This run uses the IHP SG13G2 PDK with a modified .lib file. The gates' delay, capacitance and power values were changed, so the results differ from those of the original IHP SG13G2. The other PDK files (.lef, .gds, wire RC) are unchanged.

`src/rtl/uart_top.sv`:
```
// uart_top: full-duplex 8N1 UART between on-chip logic and the serial pins; `UART_PARITY_EN adds an even-parity bit.
// TX drives the start bit on the edge after an accepted trigger; triggers while busy are dropped. RX flags ~9.5 bit times after the start edge.
module uart_top #(
    parameter int CLK_FREQ = 50_000_000,
    parameter int BAUD     = 115200
) (
    input  logic       clk,
    input  logic       rstn,
    input  logic       uart_trig,
    input  logic [7:0] uart_tx_data,
    output logic       uart_tx_busy,
    output logic [7:0] uart_rx_data,
    output logic       uart_rx_flag,
    output logic       uart_tx,
    input  logic       uart_rx
);
    localparam int BIT_DIV = (CLK_FREQ + BAUD / 2) / BAUD;
    localparam int CW      = $clog2(BIT_DIV + 1);
    localparam logic [CW-1:0] LAST = CW'(BIT_DIV - 1);
    localparam logic [CW-1:0] MID  = CW'(BIT_DIV / 2);

    typedef enum logic [2:0] {IDLE, START, DATA, PARITY, STOP, WAIT_HIGH} state_t;

    state_t        tx_state, tx_state_n;
    logic [CW-1:0] tx_cnt, tx_cnt_n;
    logic [2:0]    tx_idx, tx_idx_n;
    logic [7:0]    tx_shift, tx_shift_n;
    logic          tx_bit_n;
`ifdef UART_PARITY_EN
    logic          tx_par, tx_par_n;
`endif

    always_ff @(posedge clk or negedge rstn) begin
        if (!rstn) begin
            tx_state <= IDLE;
            tx_cnt   <= '0;
            tx_idx   <= '0;
            tx_shift <= '0;
            uart_tx  <= 1'b1;
`ifdef UART_PARITY_EN
            tx_par   <= 1'b0;
`endif
        end else begin
            tx_state <= tx_state_n;
            tx_cnt   <= tx_cnt_n;
            tx_idx   <= tx_idx_n;
            tx_shift <= tx_shift_n;
            uart_tx  <= tx_bit_n;
`ifdef UART_PARITY_EN
            tx_par   <= tx_par_n;
`endif
        end
    end

    always_comb begin
        tx_state_n = tx_state;
        tx_cnt_n   = tx_cnt;
        tx_idx_n   = tx_idx;
        tx_shift_n = tx_shift;
        tx_bit_n   = 1'b1;
`ifdef UART_PARITY_EN
        tx_par_n   = tx_par;
`endif
        if (tx_state == IDLE) begin
            if (uart_trig) begin
                tx_state_n = START;
                tx_cnt_n   = '0;
                tx_shift_n = uart_tx_data;
`ifdef UART_PARITY_EN
                tx_par_n   = ^uart_tx_data;
`endif
            end
        end else if (tx_cnt != LAST) begin
            tx_cnt_n = tx_cnt + 1'b1;
        end else begin
            tx_cnt_n = '0;
            case (tx_state)
                START: begin
                    tx_state_n = DATA;
                    tx_idx_n   = '0;
                end
                DATA: begin
                    tx_shift_n = tx_shift >> 1;
                    tx_idx_n   = tx_idx + 1'b1;
`ifdef UART_PARITY_EN
                    if (tx_idx == 3'd7) tx_state_n = PARITY;
`else
                    if (tx_idx == 3'd7) tx_state_n = STOP;
`endif
                end
                PARITY:  tx_state_n = STOP;
                default: tx_state_n = IDLE;
            endcase
        end
        // The output bit is registered from the next state so uart_tx is a clean flop output.
        case (tx_state_n)
            START:   tx_bit_n = 1'b0;
            DATA:    tx_bit_n = tx_shift_n[0];
`ifdef UART_PARITY_EN
            PARITY:  tx_bit_n = tx_par_n;
`endif
            default: tx_bit_n = 1'b1;
        endcase
    end

    assign uart_tx_busy = (tx_state != IDLE);

    // Two synchroniser flops, third flop only keeps history for falling-edge detection.
    logic rx_s1, rx_s2, rx_s3;
    always_ff @(posedge clk or negedge rstn) begin
        if (!rstn) begin
            rx_s1 <= 1'b1;
            rx_s2 <= 1'b1;
            rx_s3 <= 1'b1;
        end else begin
            rx_s1 <= uart_rx;
            rx_s2 <= rx_s1;
            rx_s3 <= rx_s2;
        end
    end

    state_t        rx_state, rx_state_n;
    logic [CW-1:0] rx_cnt, rx_cnt_n;
    logic [2:0]    rx_idx, rx_idx_n;
    logic [7:0]    rx_shift, rx_shift_n;
    logic [7:0]    rx_data_n;
    logic          rx_flag_n;
    logic          rx_par_ok;
`ifdef UART_PARITY_EN
    logic          rx_perr, rx_perr_n;
    assign rx_par_ok = ~rx_perr;
`else
    assign rx_par_ok = 1'b1;
`endif

    always_ff @(posedge clk or negedge rstn) begin
        if (!rstn) begin
            rx_state     <= IDLE;
            rx_cnt       <= '0;
            rx_idx       <= '0;
            rx_shift     <= '0;
            uart_rx_data <= '0;
            uart_rx_flag <= 1'b0;
`ifdef UART_PARITY_EN
            rx_perr      <= 1'b0;
`endif
        end else begin
            rx_state     <= rx_state_n;
            rx_cnt       <= rx_cnt_n;
            rx_idx       <= rx_idx_n;
            rx_shift     <= rx_shift_n;
            uart_rx_data <= rx_data_n;
            uart_rx_flag <= rx_flag_n;
`ifdef UART_PARITY_EN
            rx_perr      <= rx_perr_n;
`endif
        end
    end

    always_comb begin
        rx_state_n = rx_state;
        rx_cnt_n   = rx_cnt + 1'b1;
        rx_idx_n   = rx_idx;
        rx_shift_n = rx_shift;
        rx_data_n  = uart_rx_data;
        rx_flag_n  = 1'b0;
`ifdef UART_PARITY_EN
        rx_perr_n  = rx_perr;
`endif
        case (rx_state)
            IDLE: begin
                rx_cnt_n = '0;
                if (rx_s3 && !rx_s2) rx_state_n = START;
            end
            START: begin
                if (rx_cnt == MID) begin
                    rx_cnt_n   = '0;
                    rx_idx_n   = '0;
                    rx_state_n = rx_s2 ? IDLE : DATA;
                end
            end
            DATA: begin
                if (rx_cnt == LAST) begin
                    rx_cnt_n   = '0;
                    rx_shift_n = {rx_s2, rx_shift[7:1]};
                    rx_idx_n   = rx_idx + 1'b1;
`ifdef UART_PARITY_EN
                    if (rx_idx == 3'd7) rx_state_n = PARITY;
`else
                    if (rx_idx == 3'd7) rx_state_n = STOP;
`endif
                end
            end
`ifdef UART_PARITY_EN
            PARITY: begin
                if (rx_cnt == LAST) begin
                    rx_cnt_n   = '0;
                    rx_perr_n  = rx_s2 ^ (^rx_shift);
                    rx_state_n = STOP;
                end
            end
`endif
            STOP: begin
                if (rx_cnt == LAST) begin
                    rx_cnt_n = '0;
                    if (!rx_s2) begin
                        rx_state_n = WAIT_HIGH;
                    end else begin
                        rx_state_n = IDLE;
                        if (rx_par_ok) begin
                            rx_data_n = rx_shift;
                            rx_flag_n = 1'b1;
                        end
                    end
                end
            end
            WAIT_HIGH: begin
                rx_cnt_n = '0;
                if (rx_s2) rx_state_n = IDLE;
            end
            default: begin
                rx_cnt_n   = '0;
                rx_state_n = IDLE;
            end
        endcase
    end
endmodule

```
`config.mk`:
```
export PLATFORM = ihp-sg13g2
export DESIGN_NAME = uart_top
export DESIGN_NICKNAME = d
export VERILOG_FILES = /design/src/rtl/uart_top.sv
export SDC_FILE = /design/constraint.sdc
export NUM_CORES = 1
export LEC_CHECK = 0
export BUFFER_PORTS_ARGS = -buffer_cell sg13g2_buf_2
export CELL_PAD_IN_SITES_DETAIL_PLACEMENT = 0
export CELL_PAD_IN_SITES_GLOBAL_PLACEMENT = 1
export CORE_MARGIN = 20
export CORE_UTILIZATION = 45
export CTS_BUF_LIST = sg13g2_buf_8
export CTS_CLUSTER_SIZE = 5
export DETAILED_ROUTE_END_ITERATION = 10
export LIB_FILES = /design/modified/sg13g2_stdcell_typ_1p20V_25C.lib
export PLACE_DENSITY = 0.87
export SETUP_SLACK_MARGIN = 0.3
export SLEW_MARGIN = 20
export SYNTH_ARGS = -nofsm -noshare
export SYNTH_HDL_FRONTEND = slang
export SYNTH_SLANG_ARGS = --single-unit
```
`constraint.sdc`:
```
create_clock -name clk -period 1.65 [get_ports clk]
set_input_delay 0.2475 -clock clk [delete_from_list [all_inputs] [get_ports clk]]
set_output_delay 0.2475 -clock clk [all_outputs]
set_load 0.01 [all_outputs]
```
`ihp-sg13g2_excerpts/config.mk`:
```
# Excerpt of ihp-sg13g2/config.mk
# The design's config.mk overrides what is set with ?=.
export DONT_USE_CELLS += \
sg13g2_lgcp_1 \
sg13g2_sighold \
sg13g2_slgcp_1 \
sg13g2_dfrbp_2
export CORE_MARGIN ?= 17.5
export PLACE_DENSITY ?= 0.65
export MIN_ROUTING_LAYER    ?= Metal2
export MAX_ROUTING_LAYER    ?= Metal5
```
`ihp-sg13g2_excerpts/tech.lef`:
```
# Excerpt of ihp-sg13g2/lef/sg13g2_tech.lef
LAYER Metal1
  TYPE ROUTING ;
  DIRECTION HORIZONTAL ;
  PITCH 0.42 ;
  WIDTH 0.16 ;
END Metal1
LAYER Metal2
  TYPE ROUTING ;
  DIRECTION VERTICAL ;
  PITCH 0.48 ;
  WIDTH 0.20 ;
END Metal2
LAYER Metal3
  TYPE ROUTING ;
  DIRECTION HORIZONTAL ;
  PITCH 0.42 ;
  WIDTH 0.20 ;
END Metal3
LAYER Metal4
  TYPE ROUTING ;
  DIRECTION VERTICAL ;
  PITCH 0.48 ;
  WIDTH 0.20 ;
END Metal4
LAYER Metal5
  TYPE ROUTING ;
  DIRECTION HORIZONTAL ;
  PITCH 0.42 ;
  WIDTH 0.20 ;
END Metal5
# Excerpt of ihp-sg13g2/lef/sg13g2_stdcell.lef
SITE CoreSite
  CLASS CORE ;
  SIZE 0.48 BY 3.78 ;
END CoreSite
```
`ihp-sg13g2_excerpts/setRC.tcl`:
```
# Excerpt of ihp-sg13g2/setRC.tcl
# kohm/um and pF/um, for estimates until the routed wires are extracted.
set_layer_rc -layer Metal2 -resistance 2.53519E-03 -capacitance 1.69121E-04
set_layer_rc -layer Metal3 -resistance 1.54329E-03 -capacitance 1.82832E-04
set_layer_rc -layer Metal4 -resistance 6.31424E-04 -capacitance 1.66454E-04
set_layer_rc -layer Metal5 -resistance 6.84051E-04 -capacitance 8.57431E-05
set_wire_rc -signal -resistance 2.07259E-03 -capacitance 1.73072E-04
set_wire_rc -clock -resistance 2.48603E-03 -capacitance 1.44812E-04
```
`ihp-sg13g2_excerpts/modified/cells.lib`:
```
/* modified .lib (not the original values) */
/* Excerpt of the modified library that the flow read. It holds, for a selection of cell families,
   the type with the most instances after synthesis (run 1). It also covers part of the worst setup
   path after layout (run 1). Delay tables are given for some arcs of that path, cut to the rows and
   columns near its slews and loads. Of an arc's conditions, only those that set its delay on the
   path are kept. The other tables are samples, cut to their first index points. Everything else is
   left out. */
/* /design/modified/sg13g2_stdcell_typ_1p20V_25C.lib (modified) */
library (sg13g2_stdcell_typ_1p20V_25C) {
  delay_model : table_lookup;
  capacitive_load_unit (1,pf);
  leakage_power_unit : "1pW";
  time_unit : "1ns";
  voltage_unit : "1V";
  nom_voltage : 1.2;
  power_lut_template (POWER_7x7ds1) {
    variable_1 : input_transition_time;
    variable_2 : total_output_net_capacitance;
  }
  lu_table_template (TIMING_DELAY_7x7ds1) {
    variable_1 : input_net_transition;
    variable_2 : total_output_net_capacitance;
  }
  power_lut_template (passive_POWER_7x1ds1) {
    variable_1 : input_transition_time;
  }
  cell (sg13g2_a21o_1) {
    area : 12.7008;
    pin (X) {
      direction : "output";
      function : "((A1*A2)+B1)";
      timing () {
        related_pin : "A1";
        timing_sense : positive_unate;
        timing_type : combinational;
        when : "!B1";
        cell_fall (TIMING_DELAY_7x7ds1) {
          index_1 ("0.0966, 0.174");
          index_2 ("0.001, 0.0234");
          values ( \
            "0.181652, 0.277483", \
            "0.211584, 0.310041" \
          );
        }
      }
    }
    pin (A1) {
      direction : "input";
      capacitance : 0.00312522;
    }
    pin (A2) {
      direction : "input";
      capacitance : 0.00322844;
    }
    pin (B1) {
      direction : "input";
      capacitance : 0.00302637;
    }
  }
  cell (sg13g2_a21oi_1) {
    area : 9.072;
    cell_leakage_power : 243.836;
    pin (Y) {
      direction : "output";
      function : "!((A1*A2)+B1)";
    }
    pin (A1) {
      direction : "input";
      capacitance : 0.00346601;
    }
    pin (A2) {
      direction : "input";
      capacitance : 0.00350691;
    }
    pin (B1) {
      direction : "input";
      capacitance : 0.00331003;
    }
  }
  cell (sg13g2_and2_1) {
    area : 9.072;
    cell_leakage_power : 282.101;
    pin (X) {
      direction : "output";
      function : "(A*B)";
      timing () {
        related_pin : "B";
        timing_sense : positive_unate;
        timing_type : combinational;
        cell_rise (TIMING_DELAY_7x7ds1) {
          index_1 ("0.0186, 0.0966");
          index_2 ("0.001, 0.0234, 0.039");
          values ( \
            "0.0687385, 0.135516, 0.177798", \
            "0.0987285, 0.166272, 0.208608" \
          );
        }
      }
    }
    pin (A) {
      direction : "input";
      capacitance : 0.00282224;
    }
    pin (B) {
      direction : "input";
      capacitance : 0.00281509;
    }
  }
  cell (sg13g2_buf_1) {
    area : 7.2576;
    cell_leakage_power : 118.039;
    pin (X) {
      direction : "output";
      function : "A";
      timing () {
        related_pin : "A";
        timing_sense : positive_unate;
        timing_type : combinational;
        cell_rise (TIMING_DELAY_7x7ds1) {
          index_1 ("0.0966, 0.174, 0.3294, 0.6408");
          index_2 ("0.001, 0.0234, 0.039");
          values ( \
            "0.0987394, 0.177581, 0.229521", \
            "0.123508, 0.203227, 0.255068", \
            "0.158161, 0.241218, 0.292961", \
            "0.204747, 0.29632, 0.347619" \
          );
        }
      }
    }
    pin (A) {
      direction : "input";
      capacitance : 0.0026708;
    }
  }
  cell (sg13g2_buf_2) {
    area : 9.072;
    pin (X) {
      direction : "output";
      function : "A";
      timing () {
        related_pin : "A";
        timing_sense : positive_unate;
        timing_type : combinational;
        cell_fall (TIMING_DELAY_7x7ds1) {
          index_1 ("0.0966, 0.174, 0.3294");
          index_2 ("0.001, 0.0468");
          values ( \
            "0.115821, 0.190577", \
            "0.144207, 0.221229", \
            "0.184252, 0.266937" \
          );
        }
      }
    }
    pin (A) {
      direction : "input";
      capacitance : 0.00309073;
    }
  }
  cell (sg13g2_dfrbpq_1) {
    area : 48.9888;
    cell_leakage_power : 847.457;
    pin (Q) {
      direction : "output";
      function : "IQ";
    }
    pin (CLK) {
      direction : "input";
      capacitance : 0.00288047;
      internal_power () {
        rise_power (passive_POWER_7x1ds1) {
          index_1 ("0.0186, 0.0966, 0.174");
          values ( \
            "0.0141399, 0.0136454, 0.0136792" \
          );
        }
      }
    }
    pin (D) {
      direction : "input";
      capacitance : 0.0014764;
    }
    pin (RESET_B) {
      direction : "input";
      capacitance : 0.00529013;
    }
    ff (IQ,IQN) {
      clear : "RESET_B'";
      clocked_on : "CLK";
      next_state : "D";
    }
  }
  cell (sg13g2_dfrbpq_2) {
    area : 50.8032;
    pin (Q) {
      direction : "output";
      function : "IQ";
      timing () {
        related_pin : "CLK";
        timing_sense : non_unate;
        timing_type : rising_edge;
        cell_rise (TIMING_DELAY_7x7ds1) {
          index_1 ("0.0186, 0.0966");
          index_2 ("0.001, 0.0468, 0.078");
          values ( \
            "0.162455, 0.232068, 0.27432", \
            "0.198877, 0.268481, 0.310702" \
          );
        }
      }
    }
    pin (CLK) {
      direction : "input";
      capacitance : 0.00289022;
    }
    pin (D) {
      direction : "input";
      capacitance : 0.00148021;
    }
    pin (RESET_B) {
      direction : "input";
      capacitance : 0.00533595;
    }
    ff (IQ,IQN) {
      clear : "RESET_B'";
      clocked_on : "CLK";
      next_state : "D";
    }
  }
  cell (sg13g2_inv_1) {
    area : 5.4432;
    cell_leakage_power : 134.197;
    pin (Y) {
      direction : "output";
      function : "!(A)";
      timing () {
        related_pin : "A";
        timing_sense : negative_unate;
        timing_type : combinational;
        cell_rise (TIMING_DELAY_7x7ds1) {
          index_1 ("0.0186, 0.0966, 0.174");
          index_2 ("0.001, 0.0234");
          values ( \
            "0.0191252, 0.0789541", \
            "0.0370451, 0.118462", \
            "0.0459971, 0.149758" \
          );
        }
      }
    }
    pin (A) {
      direction : "input";
      capacitance : 0.00263805;
    }
  }
  cell (sg13g2_mux2_1) {
    area : 18.144;
    cell_leakage_power : 337.484;
    pin (X) {
      direction : "output";
      function : "(!S*A0)+(S*A1)";
      timing () {
        related_pin : "A0";
        timing_sense : positive_unate;
        timing_type : combinational;
        cell_rise (TIMING_DELAY_7x7ds1) {
          index_1 ("0.0186, 0.0966");
          index_2 ("0.001, 0.0234");
          values ( \
            "0.109645, 0.207655", \
            "0.158932, 0.257404" \
          );
        }
      }
      internal_power () {
        related_pin : "S";
        rise_power (POWER_7x7ds1) {
          index_1 ("0.0186, 0.0966");
          index_2 ("0.001, 0.0234, 0.039");
          values ( \
            "0.0123444, 0.012862, 0.0128994", \
            "0.0122202, 0.0127116, 0.012791" \
          );
        }
      }
    }
    pin (A0) {
      direction : "input";
      capacitance : 0.00239127;
    }
    pin (A1) {
      direction : "input";
      capacitance : 0.00248076;
    }
    pin (S) {
      direction : "input";
      capacitance : 0.00434327;
    }
  }
  cell (sg13g2_nand2_1) {
    area : 7.2576;
    cell_leakage_power : 103.182;
    pin (Y) {
      direction : "output";
      function : "!(A*B)";
    }
    pin (A) {
      direction : "input";
      capacitance : 0.00357855;
    }
    pin (B) {
      direction : "input";
      capacitance : 0.00369287;
    }
  }
  cell (sg13g2_nand3_1) {
    area : 9.072;
    pin (Y) {
      direction : "output";
      function : "!(A*B*C)";
      timing () {
        related_pin : "C";
        timing_sense : negative_unate;
        timing_type : combinational;
        cell_fall (TIMING_DELAY_7x7ds1) {
          index_1 ("0.0186, 0.0966");
          index_2 ("0.001, 0.0234");
          values ( \
            "0.0902987, 0.304171", \
            "0.130971, 0.353546" \
          );
        }
      }
    }
    pin (A) {
      direction : "input";
      capacitance : 0.00357091;
    }
    pin (B) {
      direction : "input";
      capacitance : 0.00373177;
    }
    pin (C) {
      direction : "input";
      capacitance : 0.00369417;
    }
  }
  cell (sg13g2_nor2_1) {
    area : 7.2576;
    cell_leakage_power : 120.239;
    pin (Y) {
      direction : "output";
      function : "!(A+B)";
      timing () {
        related_pin : "A";
        timing_sense : negative_unate;
        timing_type : combinational;
        cell_rise (TIMING_DELAY_7x7ds1) {
          index_1 ("0.0186, 0.0966, 0.174");
          index_2 ("0.001, 0.0234, 0.039");
          values ( \
            "0.039431, 0.162542, 0.246934", \
            "0.061674, 0.191798, 0.276474", \
            "0.0737599, 0.217324, 0.30308" \
          );
        }
      }
    }
    pin (A) {
      direction : "input";
      capacitance : 0.0035576;
    }
    pin (B) {
      direction : "input";
      capacitance : 0.0034153;
    }
  }
  cell (sg13g2_o21ai_1) {
    area : 9.072;
    cell_leakage_power : 248.214;
    pin (Y) {
      direction : "output";
      function : "!((A1+A2)*B1)";
      timing () {
        related_pin : "A1";
        timing_sense : negative_unate;
        timing_type : combinational;
        cell_rise (TIMING_DELAY_7x7ds1) {
          index_1 ("0.0186, 0.0966, 0.174");
          index_2 ("0.001, 0.0234");
          values ( \
            "0.0782046, 0.261644", \
            "0.111558, 0.299557", \
            "0.133244, 0.332005" \
          );
        }
      }
      internal_power () {
        related_pin : "B1";
        rise_power (POWER_7x7ds1) {
          index_1 ("0.0186, 0.0966, 0.174");
          index_2 ("0.001, 0.0234, 0.039");
          values ( \
            "0.00182971, 0.00238457, 0.00237633", \
            "0.00166401, 0.00212956, 0.00217166", \
            "0.00182421, 0.00197327, 0.00212059" \
          );
        }
      }
    }
    pin (A1) {
      direction : "input";
      capacitance : 0.00377614;
    }
    pin (A2) {
      direction : "input";
      capacitance : 0.00374147;
    }
    pin (B1) {
      direction : "input";
      capacitance : 0.00359479;
    }
  }
  cell (sg13g2_or2_1) {
    area : 9.072;
    cell_leakage_power : 153.959;
    pin (X) {
      direction : "output";
      function : "(A+B)";
      timing () {
        related_pin : "A";
        timing_sense : positive_unate;
        timing_type : combinational;
        cell_rise (TIMING_DELAY_7x7ds1) {
          index_1 ("0.0186, 0.0966");
          index_2 ("0.001, 0.0234");
          values ( \
            "0.0636944, 0.138245", \
            "0.105689, 0.180832" \
          );
        }
      }
    }
    pin (A) {
      direction : "input";
      capacitance : 0.00271563;
    }
    pin (B) {
      direction : "input";
      capacitance : 0.00252683;
    }
  }
  cell (sg13g2_xor2_1) {
    area : 14.5152;
    cell_leakage_power : 384.419;
    pin (X) {
      direction : "output";
      function : "(A^B)";
      timing () {
        related_pin : "A";
        timing_sense : non_unate;
        timing_type : combinational;
        cell_rise (TIMING_DELAY_7x7ds1) {
          index_1 ("0.0186, 0.0966, 0.174");
          index_2 ("0.001, 0.0234, 0.039");
          values ( \
            "0.0505045, 0.163974, 0.241688", \
            "0.0751121, 0.19244, 0.270407", \
            "0.090171, 0.216402, 0.295022" \
          );
        }
      }
    }
    pin (A) {
      direction : "input";
      capacitance : 0.00551546;
    }
    pin (B) {
      direction : "input";
      capacitance : 0.00493019;
    }
  }
}
```
Results with the modified .lib:
Word level (Yosys, flattened, before mapping)
Cells that the tools add are included.
- bitwise logic cells: 2
- eq/ne operators: 22
- multiplexer cells: 32
- reductions and logical operators: 15
- $add $sub $neg: 4
- operators with widths (cell ; number):
    $mux W9 ; 5
    $mux W3 ; 13
    $mux W8 ; 4
    $add A9 B1 Y9 const B ; 2
    $pmux W9 S2 ; 1
    $ne A2 B2 Y1 const B ; 8
    $pmux W3 S5 ; 1
    $eq A3 B2 Y1 const B ; 4
    $eq A3 B3 Y1 const B ; 4
    $pmux W3 S2 ; 2
    $reduce_and A3 Y1 ; 4
    $eq A3 B1 Y1 const B ; 3
    $eq A9 B8 Y1 const B ; 1
    $eq A9 B9 Y1 const B ; 1
    $ne A9 B9 Y1 const B ; 1
    $pmux W3 S3 ; 1
    $add A3 B1 Y3 const B ; 2
    $logic_not A3 Y1 ; 2
    $reduce_and A6 Y1 ; 1
    $reduce_bool A2 Y1 ; 3
    $mux W1 ; 3
    $reduce_bool A3 Y1 ; 1
    $mux W2 ; 1
    $not A1 Y1 ; 2
    5 further kinds ; 5
- word-level logic and storage cells: 90
- register bits: 59
- output and inout bits: 11

Longest topological paths before layout
Gate-level depths: netlist (run 1).
- word-level depth: 7
- depth in mapped cells: 7
- depth with buffers taken out: 6

Least setup slack after synthesis (run 1)
No wires, ideal clock.
- kind: register -> register
- start point: register rx_cnt[0]
- end point: register uart_rx_data[0]
- data arrival time: 1.452 ns
- stages on the path, launching flop included: 6
- required time: 1.527 ns
- slack: 0.075 ns
- library setup time: 0.123 ns
- cell sequence: dfrbpq_1 -> nor2b_2 -> nand3_1 -> or2_1 -> nor4_2 -> mux2_1
- cells in the longest elaborated chain, start to end: 2
- RTL lines (what ; line ; source):
    start, declared ; 123 ; logic [CW-1:0] rx_cnt, rx_cnt_n;
    start signal, assigned ; 149 ; rx_cnt <= rx_cnt_n;
    $eq A9 B9 Y1 ; 204 ; if (rx_cnt == LAST) begin
    $reduce_and A3 Y1 (no source line) ; n/a ;
    end signal, assigned ; 152 ; uart_rx_data <= rx_data_n;
    end, declared ; 12 ; output logic [7:0] uart_rx_data,
Every way passes these cells.
A chain may end at the register's enable or synchronous reset.

Worst setup path in the final report (run 1)
- start point: register rx_cnt[8]
- end point: register rx_state[1]
- cells in the longest elaborated chain, start to end: 3
- RTL lines (what ; line ; source):
    $eq A9 B9 Y1 or $eq A9 B8 Y1 (tied branches) ; 183, 204, 176 ;
    $ne A2 B2 Y1 (no source line) ; n/a ;
    $reduce_and A6 Y1 (no source line) (*) ; n/a ;
    end signal, assigned ; 148 ; rx_state <= rx_state_n;
    end, declared ; 122 ; state_t rx_state, rx_state_n;
Mark *: on every way between the ends. The rest lies on a longest branch, timed or not.

The excerpt's cells in the synthesized netlist (run 1)
- instances and area (library cell ; number ; total area (µm²)):
    dfrbpq_1 ; 59 ; 2890.3
    o21ai_1 ; 38 ; 344.7
    nor2_1 ; 26 ; 188.7
    nand2_1 ; 19 ; 137.9
    a21oi_1 ; 18 ; 163.3
    inv_1 ; 18 ; 98.0
    mux2_1 ; 17 ; 308.4
    nand3_1 ; 13 ; 117.9
    a21o_1 ; 8 ; 101.6
    xor2_1 ; 7 ; 101.6
    and2_1 ; 7 ; 63.5
    buf_1 ; 5 ; 36.3
    or2_1 ; 4 ; 36.3
    buf_2 ; 2 ; 18.1
    other types (14) ; 52 ; 591.2
    all cells ; 293 ; 5198.0

Cell delays on the worst setup path of the routed design (run 1)
With extracted wires. A load is pins plus wire; the timer also models wire resistance, so a delay can differ from the table's value at that load.
- kind: register -> register
- clock arrival at the launching flip-flop: 0.2811 ns
- arc by arc (library cell ; arc ; edges ; wire delay to the input (ns) ; input slew (ns) ; fanout ; output load (pF) ; arc delay (ns)):
    dfrbpq_2 ; CLK -> Q ; rise -> rise ; 0.0000 ; 0.0329 ; 3 ; 0.0143 ; 0.1893
    and2_1 ; B -> X ; rise -> rise ; 0.0002 ; 0.0411 ; 2 ; 0.0109 ; 0.1071
    nand3_1 ; C -> Y ; rise -> fall ; 0.0001 ; 0.0542 ; 1 ; 0.0046 ; 0.1436
    buf_2 ; A -> X ; fall -> fall ; 0.0000 ; 0.1037 ; 4 ; 0.0207 ; 0.1504
    o21ai_1 ; A1 -> Y ; fall -> rise ; 0.0004 ; 0.0540 ; 3 ; 0.0149 ; 0.2084
    buf_1 ; A -> X ; rise -> rise ; 0.0002 ; 0.2075 ; 2 ; 0.0134 ; 0.1752
    nand3_1 ; C -> Y ; rise -> fall ; 0.0002 ; 0.0789 ; 1 ; 0.0053 ; 0.1641
    a21o_1 ; A1 -> X ; fall -> fall ; 0.0000 ; 0.1159 ; 1 ; 0.0024 ; 0.1952
- data arrival time: 1.6154 ns
- required time: 1.8259 ns
- slack: 0.2105 ns

Results with the modified .lib:
==> results.md, run 1 <==
- Vias in the first global route: 2429
- Ranking of synthesized cells by area: dfrbpq_1 56%, o21ai_1 6.6%, mux2_1 5.9%, nor2_1 3.6%, a21oi_1 3.1%
- Final setup viols: 0
- Dpl cell area: 5561 µm²
- CP Launch Type: register
- H-Tree Depth: 4
- Multiplexer area fraction after synthesis: 5.934%
- Most frequent cell after synthesis: dfrbpq_1
- Seq cells post-synth: 59
- First-pass GRT wire length: 14320 µm
- Remaining DRCs: 0
- Core Area: 10920 µm²
- Mapped Cells: 293
- Compound-Gate Fraction of Synth Area: 13.68%
- # diodes: 0
- Final Cell Area: 6436 µm²
- Initial antenna violation count: 0
- CP arrival: 1.62 ns
- Root buf cell: buf_8
- Pre-antenna DRT Iters: 4
- Mapped Area: 5198 µm²
- TritonCTS Sinks: 59
- Worst Skew: 0.007140 ns
- Hpwl dp: 6008 µm
- Crit share post-route: 87.24%
- Final core occ: 58.91%
- Max_cap viols: 0
- Final ANT Viol Nets: 0
- Worst Setup Path Type: reg2reg
- Max Slew Vio Count: 0
- TNS Setup: 0 ns
- Post-synth top cells: 59 x dfrbpq_1, 38 x o21ai_1, 26 x nor2_1
- Tapcells: 0
- Pwr/cell area: 735.0 nW/µm²
- Total CTS buffers: 17
- Worst-path clk slew: 0.04 ns
- Area Growth Syn to Fin: 23.80%
- Final min period: 1.440 ns
- Latest clock arrival within the worst-skew pair: 0.29 ns
- Reg2Reg Setup Slack: 0.21 ns
- Yosys warnings: 1
- Slew headroom: 89.08%
- Synth top area share: 55.61%
- Pins over their fanout limit: 1
- Top_reg_cell synth: dfrbpq_1
- Share of cells above drive strength 1: 22.86%
- Die height: 147.5 µm
- Post-Syn Nets: 305
- Width of the die: 147.5 µm
- Largest net degree at the start of global routing: 17
- Status: complete, but fails checks
- Sequential fraction of the synthesis area: 55.61%
- Simple-Gate Fraction of Synth Area: 18.92%
- XOR/XNOR share of the synthesized area: 2.792%
- Syn Area/Cell: 17.74 µm²
- Worst IR drop on VDD: 6974 µV
- Leak: 615.5 nW
- Initial Util: 47.58%
- WL final: 8923 µm
- NumNets Final: 398
- Gpl congestion: 0.4742
- Worst Tran Pin Value: 0.2738 ns
- TritonCTS clock tree: done
- Min Hold Slack: 0.08761 ns
- RSZ-0062 raised after global routing: true
- Fmax: 694.7 MHz
- CP endpoint kind: register
- I/O pin cnt: 23
- Tot Pwr: 0.004730 W
- Final Hold Vio Count: 0
- Failing checks: max-fanout violations
- Number of vias per cell: 6.038
- # rows: 27
- Clock Path Buffers: 2
- Hold Path Class: in2reg
- Area leader, netlist: dfrbpq_1
- CP Max Fanout: 4
- Global route overflow: 0
- IO buf count: 22
- DIE AREA: 21750 µm²
- Required @ worst endpoint: 1.83 ns
- WL/cell: 22.42 µm
- Via count: 2403
- Largest family of logic cells by synthesized area: simple AND/OR/NAND/NOR gates
- GRT Total Usage: 5.774%
- Number of DRC markers in iteration 0: 121
- Distinct cells, synth: 28
==> layout make-up <==
| cell class | count | area (µm²) |
|---|---|---|
| Clock buffer | 17 | 401.0 |
| Clock inverter | 14 | 76.20 |
| Fill cell | 578 | 4489 |
| Inverter | 19 | 105.2 |
| Multi-Input combinational cell | 208 | 2239 |
| Sequential cell | 59 | 2918 |
| Timing Repair Buffer | 81 | 696.7 |
==> stage by stage <==
step                std cells  worst slack, ns
floorplan                 293           0.1297
global placement          335           0.1297
detailed placement        335          0.08861
CTS                       382           0.2413
global route              398           0.1389
finish                    398           0.2105
==> metal layers <==
metal   up-vias  track usage (%)  wire (µm)
Metal5        -                0          7
Metal1     1281                -          -
Metal4        2                0        175
Metal3       38            8.643       3481
Metal2     1082            15.26       5258
==> final timing paths <==
kind | from | endpoint | cells after the start
setup / recovery | rx_cnt[8] | rx_state[1] | 7
hold / removal | uart_rx | rx_s1 | 2
setup reg to reg | rx_cnt[8] | rx_state[1] | 7
hold reg to reg | rx_s1 | rx_s2 | 0
max in group asynchronous | rstn | rx_state[2] | 3
min in group asynchronous | rstn | tx_cnt[8] | 1
==> worst max-delay path, stage by stage, from the launching register on <==
cell and delay, ns:
dfrbpq_2 0.19, and2_1 0.11, nand3_1 0.14, buf_2 0.15, o21ai_1 0.21, buf_1 0.18
nand3_1 0.16, a21o_1 0.20
==> power by group <==
group	switching, W	internal, W	total (W)
registers	0.000124	0.00280	0.00293
logic	0.000344	0.000299	0.000642
clock network	0.000461	0.000700	0.00116
total	0.000929	0.00380	0.00473
==> state kept, by name, indices dropped and copies added (netlist names), 3 cells and up <==
name / count
uart_rx_data: 8
rx_state: 3
tx_shift: 8
rx_cnt: 9
tx_idx: 3
tx_cnt: 9
rx_idx: 3
rx_shift: 8
tx_state: 3
==> kinds of logic (layout without fill, tap and decap cells) <==
kind of cell / after synthesis / count (layout)
compound gates: 73 / 73
simple gates: 108 / 108
buf+inv: 26 / 131
xor+xnor: 10 / 10
mux: 17 / 17
flops: 59 / 59
==> timing repair <==
action	4_1_cts	5_1_grt
pin swaps	16	24
hold buffers	0	0
endpoints found under the setup margin	37	41
gates resized for setup	21	19
setup buffers	16	16
==> layout by cell type (no fill, tap or decap), drive strengths merged, types with 7 or more instances in the layout <==
cell type	count
mux2	17
and2	7
xor2	7
dfrbpq	59
nand4	9
a22oi	8
nor2b	8
nor2	26
a21oi	18
nand3	13
nand2	19
inv	33
a21o	8
o21ai	38
buf	98
Power figures use the tool's default switching activity.
==> run 2, diff against run 1 <==
ABC_AREA = 1   (was not set)
ABC_CLOCK_PERIOD_IN_PS = 1650   (was not set)
CORE_UTILIZATION = 44   (was 45)
PLACE_DENSITY = 0.86   (was 0.87)
Results with the modified .lib:
==> results.md, run 2 <==
- Worst Tran Pin Value: 0.2770 ns (was 0.2738 ns)
- Final min period: 1.214 ns (was 1.440 ns)
- Area of the multi-input gates: 1978 µm² (was 2239 µm²)
- Place WS: 0.1806 ns (was 0.08861 ns)
- Max_cap viols: 0 (unchanged)
- Mapped Cells: 362 (was 293)
- Status: complete, but fails checks (unchanged)
- Sequential fraction of the synthesis area: 52.82% (was 55.61%)
- IO buf count: 22 (unchanged)
- CP max-delay cell: dfrbpq_1 (was o21ai_1)
- Gpl congestion: 0.4852 (was 0.4742)
- Number of DRC markers in iteration 0: 72 (was 121)
- Metal3 routed WL: 3347 µm (was 3481 µm)
- Slew headroom: 88.95% (was 89.08%)
- Root buf cell: buf_8 (unchanged)
- Synth top area share: 52.82% (was 55.61%)
- Final setup margin: 0.4362 ns (was 0.2105 ns)
- Mapped Area: 5472 µm² (was 5198 µm²)
- Pwr/cell area: 761.1 nW/µm² (was 735.0 nW/µm²)
- Number of vias per cell: 5.236 (was 6.038)
- Worst Skew: 0.01110 ns (was 0.007140 ns)
- Global route overflow: 0 (unchanged)
- FF-to-FF path depth: 10 (was 7)
- Critical Path Most Common Cell: buf_8 (was nand3_1)
- Total CTS buffers: 17 (unchanged)
- Ranking of synthesized cells by area: dfrbpq_1 53%, nor2_1 11%, inv_1 7.9%, nor2b_1 4.0%, nor3_1 4.0% (was dfrbpq_1 56%, o21ai_1 6.6%, mux2_1 5.9%, nor2_1 3.6%, a21oi_1 3.1%)
- Area leader, netlist: dfrbpq_1 (unchanged)
- Required @ worst endpoint: 1.83 ns (about the same)
- Core Area: 11790 µm² (was 10920 µm²)
- Critical Path Source: rx_cnt[7] (was rx_cnt[8])
- Worst IR drop on VDD: 6391 µV (was 6974 µV)
- First-pass GRT wire length: 13350 µm (was 14320 µm)
- Initial antenna violation count: 0 (unchanged)
- H-Tree Depth: 4 (unchanged)
- GRT Total Usage: 5.016% (was 5.774%)
- Post-Syn Nets: 374 (was 305)
- Final ANT Viol Nets: 0 (unchanged)
- Post-synth top cells: 82 x nor2_1, 79 x inv_1, 59 x dfrbpq_1 (was 59 x dfrbpq_1, 38 x o21ai_1, 26 x nor2_1)
- Reg2Reg Setup Slack: 0.44 ns (was 0.21 ns)
- WL final: 7868 µm (was 8923 µm)
- Pins over their fanout limit: 1 (unchanged)
- Latest clock arrival within the worst-skew pair: 0.29 ns (about the same)
- Top_reg_cell synth: dfrbpq_1 (unchanged)
- Clock Path Buffers: 2 (unchanged)
- Syn Area/Cell: 15.12 µm² (was 17.74 µm²)
- Most frequent cell after synthesis: nor2_1 (was dfrbpq_1)
- Worst reg2reg endpoint: uart_rx_data[3] (was rx_state[1])
- Fmax: 823.9 MHz (was 694.7 MHz)
- Yosys warnings: 1 (unchanged)
- Max Slew Vio Count: 0 (unchanged)
- Reg area: 2890 µm² (was 2918 µm²)
- Worst-path clk slew: 0.03 ns (was 0.04 ns)
- Distinct cells, synth: 27 (was 28)
- Leak: 747.4 nW (was 615.5 nW)
- Pre-antenna DRT Iters: 4 (unchanged)
- # rows: 28 (was 27)
- Crit share post-route: 73.56% (was 87.24%)
- WL/cell: 18.56 µm (was 22.42 µm)
- Largest net degree at the start of global routing: 17 (unchanged)
- Width of the die: 151.5 µm (was 147.5 µm)
- DIE AREA: 22960 µm² (was 21750 µm²)
- Tot Pwr: 0.004727 W (was 0.004730 W)
- Largest regs: rx_cnt: 9 flops, tx_cnt: 9 flops (unchanged)
- Critical path, cell by cell: nand2_2 > nor3_2 > inv_2 > nor2_2 > and3_2 > buf_8 > buf_8 > nor2b_1 > a21oi_1 > inv_1 (was and2_1 > nand3_1 > buf_2 > o21ai_1 > buf_1 > nand3_1 > a21o_1)
- Worst Setup Path Type: reg2reg (unchanged)
- NumNets Final: 433 (was 398)
- CP endpoint kind: register (unchanged)
- Share of cells above drive strength 1: 20.05% (was 22.86%)
- Seq cells post-synth: 59 (unchanged)
- Commonest non-fill, non-tap cell in the layout: inv_1 (was buf_1)
- Final Hold Vio Count: 0 (unchanged)
- TNS Setup: 0 ns (unchanged)
- Worst Setup EP: uart_rx_data[3] (was rx_state[1])
- Remaining DRCs: 0 (unchanged)
- Die height: 151.5 µm (was 147.5 µm)
- DR WL Metal4: 28 µm (was 175 µm)
- Hold Path Class: in2reg (unchanged)
- Area Growth Syn to Fin: 13.49% (was 23.80%)
- FILL cells: 686 (was 578)
- Final setup viols: 0 (unchanged)
- TritonCTS Sinks: 59 (unchanged)
- Commonest cells after routing, fill and taps aside: 84 x inv_1, 82 x nor2_1, 59 x dfrbpq_1 (was 45 x buf_1, 44 x dfrbpq_1, 38 x o21ai_1)
- CP arrival: 1.40 ns (was 1.62 ns)
- # diodes: 0 (unchanged)
- Final Cell Area: 6211 µm² (was 6436 µm²)
- Largest stage delay, worst path: 0.20 ns (was 0.21 ns)
- Routed length on Metal2: 4492 µm (was 5258 µm)
- TritonCTS clock tree: done (unchanged)
- Tapcells: 0 (unchanged)
- Initial Util: 46.43% (was 47.58%)
- Vias in the first global route: 2295 (was 2429)
- I/O pin cnt: 23 (unchanged)
- Via count: 2220 (was 2403)
- CP Launch Type: register (unchanged)
- Dpl cell area: 5724 µm² (was 5561 µm²)
- FF-to-FF Start: rx_cnt[7] (was rx_cnt[8])
- Failing checks: max-fanout violations (unchanged)
- Hpwl dp: 6046 µm (was 6008 µm)
- CP Max Fanout: 8 (was 4)
- RSZ-0062 raised after global routing: false (was true)
## run 2: cell types whose count changed in the layout (fill, tap and decap cells not counted), moves of 9 or more
cell	previous run	this run
nor2b_1	6	24
nor2_1	19	82
nand2_1	15	1
mux2_1	17	7
inv_2	1	10
inv_1	32	84
dfrbpq_1	44	59
nor3_1	2	24
nand3_1	13	1
buf_1	45	16
dfrbpq_2	15	0
o21ai_1	38	4
nand4_1	9	0
## run 2: worst max-delay path: cells and delay by family (launching register included)
family                 cells  cell delay [ns]
AO/OA/AOI/OAI              1             0.10
flip-flops                 1             0.20
AND/OR/NAND/NOR            5             0.50
buffers and inverters      4             0.30
## run 2: layout make-up
type / count / area share (%)
clock buffer: 17 / 6.456
clock inverter: 5 / 0.4382
inverter: 91 / 8.443
multi-input combinational: 209 / 31.84
sequential: 59 / 46.54
timing repair buffer: 43 / 6.281
## run 2: how the worst min path moves through the flow
stage               slack (ns)  cells after the start     from  endpoint
detailed placement        0.19                      0    rx_s1     rx_s2
global placement          0.18                      0    rx_s1     rx_s2
floorplan                 0.18                      0    rx_s1     rx_s2
finish                    0.08                      2  uart_rx     rx_s1
global route              0.06                      2  uart_rx     rx_s1
CTS                       0.06                      2  uart_rx     rx_s1
## run 2: repair_timing
item / in CTS / in global routing
endpoints found under the setup margin: 4 / 12
hold buffers: 0 / 0
setup buffers: 0 / 3
cloned: 0 / 0
resized for setup: 2 / 5
pin swaps: 0 / 2
hold endpoints to repair: 0 / 0
## run 2: metal layers
metal / global-route usage [%] / share of wire [%]
Metal5: 0 / 0
Metal4: 0 / 0.36
Metal3: 7.892 / 43
Metal2: 12.75 / 57
## run 2: power by group
part	internal (W)	switching [W]	total [W]
sequential	0.00283	0.000122	0.00295
combinational	0.000285	0.000373	0.000658
clock	0.000678	0.000436	0.00111
## run 2: cells by family (layout without fill, tap and decap cells)
logic type	count (synthesis)	count (layout)	synth area share, %
and+or+nand+nor	168	168	27.16
buffers and inverters	94	156	11.11
DFF	59	59	52.82
AOI/OAI and AO/OA	28	28	5.003
muxes	7	7	2.321
xor gates and xnor gates	6	6	1.592
## run 2: per-stage QoR
| step | std cells | utilization (%) | hold WS (ns) |
|---|---|---|---|
| global placement | 398 | 48.51 | 0.1792 |
| global route | 424 | 52.69 | 0.05577 |
| CTS | 421 | 52.22 | 0.06314 |
| floorplan | 362 | - | 0.1781 |
| finish | 424 | 52.69 | 0.07590 |
| detailed placement | 399 | 48.57 | 0.1856 |
==> run 3, diff against run 2 <==
ABC_CLOCK_PERIOD_IN_PS = 1100   (was 1650)
clock period = 1.1 ns   (was 1.65 ns; I/O delays follow)
Results with the modified .lib:
==> results.md, run 3 (synthesis gave the netlist of run 2 again) <==
- Final Hold Vio Count: 0 (unchanged)
- DIE AREA: 22960 µm² (unchanged)
- Place WS: -0.03444 ns (was 0.1806 ns)
- Gpl congestion: 0.4783 (was 0.4852)
- Initial Util: 46.43% (unchanged)
- Remaining DRCs: 0 (unchanged)
- Die height: 151.5 µm (unchanged)
- Pins over their fanout limit: 1 (unchanged)
- Metal2 Use GR: 15.40% (was 12.75%)
- CP Max Fanout: 6 (was 8)
- Tapcells: 0 (unchanged)
- Initial antenna violation count: 0 (unchanged)
- Largest net degree at the start of global routing: 17 (unchanged)
- Worst IR drop on VDD: 11170 µV (was 6391 µV)
- Status: complete, but fails checks (unchanged)
- Number of DRC markers in iteration 0: 87 (was 72)
- Worst Min Path Start: uart_tx_data[7] (was uart_rx)
- Area Growth Syn to Fin: 33.55% (was 13.49%)
- Hpwl dp: 6268 µm (was 6046 µm)
- Number of vias per cell: 5.153 (was 5.236)
- Final core occ: 62.01% (was 52.69%)
- Width of the die: 151.5 µm (unchanged)
- Max_cap viols: 0 (unchanged)
- # diodes: 0 (unchanged)
- Pwr/cell area: 1062 nW/µm² (was 761.1 nW/µm²)
- WL/cell: 18.86 µm (was 18.56 µm)
- CP arrival: 1.34 ns (was 1.40 ns)
- # rows: 28 (unchanged)
- Leak: 617.4 nW (was 747.4 nW)
- Failing checks: max-fanout violations, negative setup slack (was max-fanout violations)
- Required @ worst endpoint: 1.27 ns (was 1.83 ns)
- WL final: 9372 µm (was 7868 µm)
- FF-to-FF Start: tx_cnt[7] (was rx_cnt[7])
- CP Launch Type: register (unchanged)
- Global route hottest layer: Metal2 (unchanged)
- Worst-path clk slew: 0.04 ns (was 0.03 ns)
- NumNets Final: 498 (was 433)
- Share of cells above drive strength 1: 40.64% (was 20.05%)
- Worst Setup Path Type: reg2reg (unchanged)
- Fmax: 852.2 MHz (was 823.9 MHz)
- Commonest non-fill, non-tap cell in the layout: inv_1 (unchanged)
- Crit share post-route: 106.7% (was 73.56%)
- Metal4 usage: 0.07896% (was 0%)
- Global route overflow: 0 (unchanged)
- Max Slew Vio Count: 0 (unchanged)
- Latest clock arrival within the worst-skew pair: 0.29 ns (about the same)
- H-Tree Depth: 4 (unchanged)
- Via count: 2561 (was 2220)
- Core Area: 11790 µm² (unchanged)
- Commonest cells after routing, fill and taps aside: 77 x inv_1, 62 x buf_1, 50 x nor2_1 (was 84 x inv_1, 82 x nor2_1, 59 x dfrbpq_1)
- Vias in the first global route: 2619 (was 2295)
- Pre-antenna DRT Iters: 4 (unchanged)
- Clock Path Buffers: 2 (unchanged)
- Slew headroom: 89.16% (was 88.95%)
- GRT Total Usage: 5.709% (was 5.016%)
- Largest regs: rx_cnt: 9 flops, tx_cnt: 9 flops (unchanged)
- RSZ-0062 raised after global routing: true (was false)
- I/O pin cnt: 23 (unchanged)
- TNS Setup: -0.1460 ns (was 0 ns)
- Critical Path Source: tx_cnt[7] (was rx_cnt[7])
- Final min period: 1.173 ns (was 1.214 ns)
- Total CTS buffers: 17 (unchanged)
- TritonCTS Sinks: 59 (unchanged)
- Final setup viols: 7 (was 0)
- Worst Skew: 0.005172 ns (was 0.01110 ns)
- First-pass GRT wire length: 15160 µm (was 13350 µm)
- Final setup margin: -0.07348 ns (was 0.4362 ns)
- Final ANT Viol Nets: 0 (unchanged)
- Metal3 Usage GRT: 8.251% (was 7.892%)
- Hold Path Class: in2reg (unchanged)
- CP endpoint kind: register (unchanged)
- Root buf cell: buf_8 (unchanged)
- IO buf count: 22 (unchanged)
- Worst Tran Pin Value: 0.2717 ns (was 0.2770 ns)
- TritonCTS clock tree: done (unchanged)
[run 3: layout make-up]
| cell class | count | area [µm²] |
|---|---|---|
| clock inverters | 13 | 70.76 |
| multi-input cells | 209 | 2310 |
| flip-flops and latches | 59 | 2927 |
| inverters | 91 | 562.5 |
| fillers | 636 | 4478 |
| clock buffers | 17 | 401.0 |
| repair buffers | 108 | 1038 |
[run 3: path summary, 6_finish.rpt]
| kind | to | slack, ns | cells past startpoint |
|---|---|---|---|
| max | uart_tx | -0.07 | 10 |
| max reg2reg | uart_tx | -0.07 | 10 |
| min in group asynchronous | tx_idx[2] | 0.13 | 1 |
| min reg2reg | rx_s2 | 0.19 | 0 |
| max in group asynchronous | rx_shift[1] | 0.60 | 3 |
| min | tx_shift[7] | 0.12 | 3 |
[run 3: what timing repair did]
action                                  in CTS  in global routing
gates resized for setup                     62                 35
pin swaps                                   23                 35
hold buffers                                 1                  0
endpoints found under the hold margin        1                  0
endpoints found under the setup margin      57                 57
setup buffers                               36                  8
[run 3: metrics by stage]
stage                     hold slack [ns]  instances  cell area [µm²]  power (W)
after floorplan                    0.1781        362             5594   0.005293
after global placement             0.1804        422             6053   0.005588
after detailed placement           0.1812        422             6053   0.005631
after CTS                         0.09743        489             7083   0.007712
after global routing              0.09457        497             7308   0.008077
final                              0.1189        497             7308   0.007764
[run 3: layer usage]
layer   wire, µm  part of all wire, %
Metal2      5513                   59
Metal3      3520                   38
Metal4       339                  3.6
Metal5         0                    0
[run 3: critical path, stage by stage (launching register included)]
cell and delay [ns]:
dfrbpq_2 0.19, inv_2 0.03, nor3_2 0.09, nand2_2 0.15
nor2_2 0.16, buf_1 0.14, nor2_2 0.04, nor2_2 0.07
nor2_1 0.04, nor2_1 0.06, nor2b_1 0.10
[run 3: power breakdown]
| group | switching, W | internal [W] | total [W] |
|---|---|---|---|
| Sequential | 0.000143 | 0.00429 | 0.00443 |
| Combinational | 0.000851 | 0.000750 | 0.00160 |
| Clock | 0.000683 | 0.00105 | 0.00173 |
| Total | 0.00168 | 0.00609 | 0.00776 |
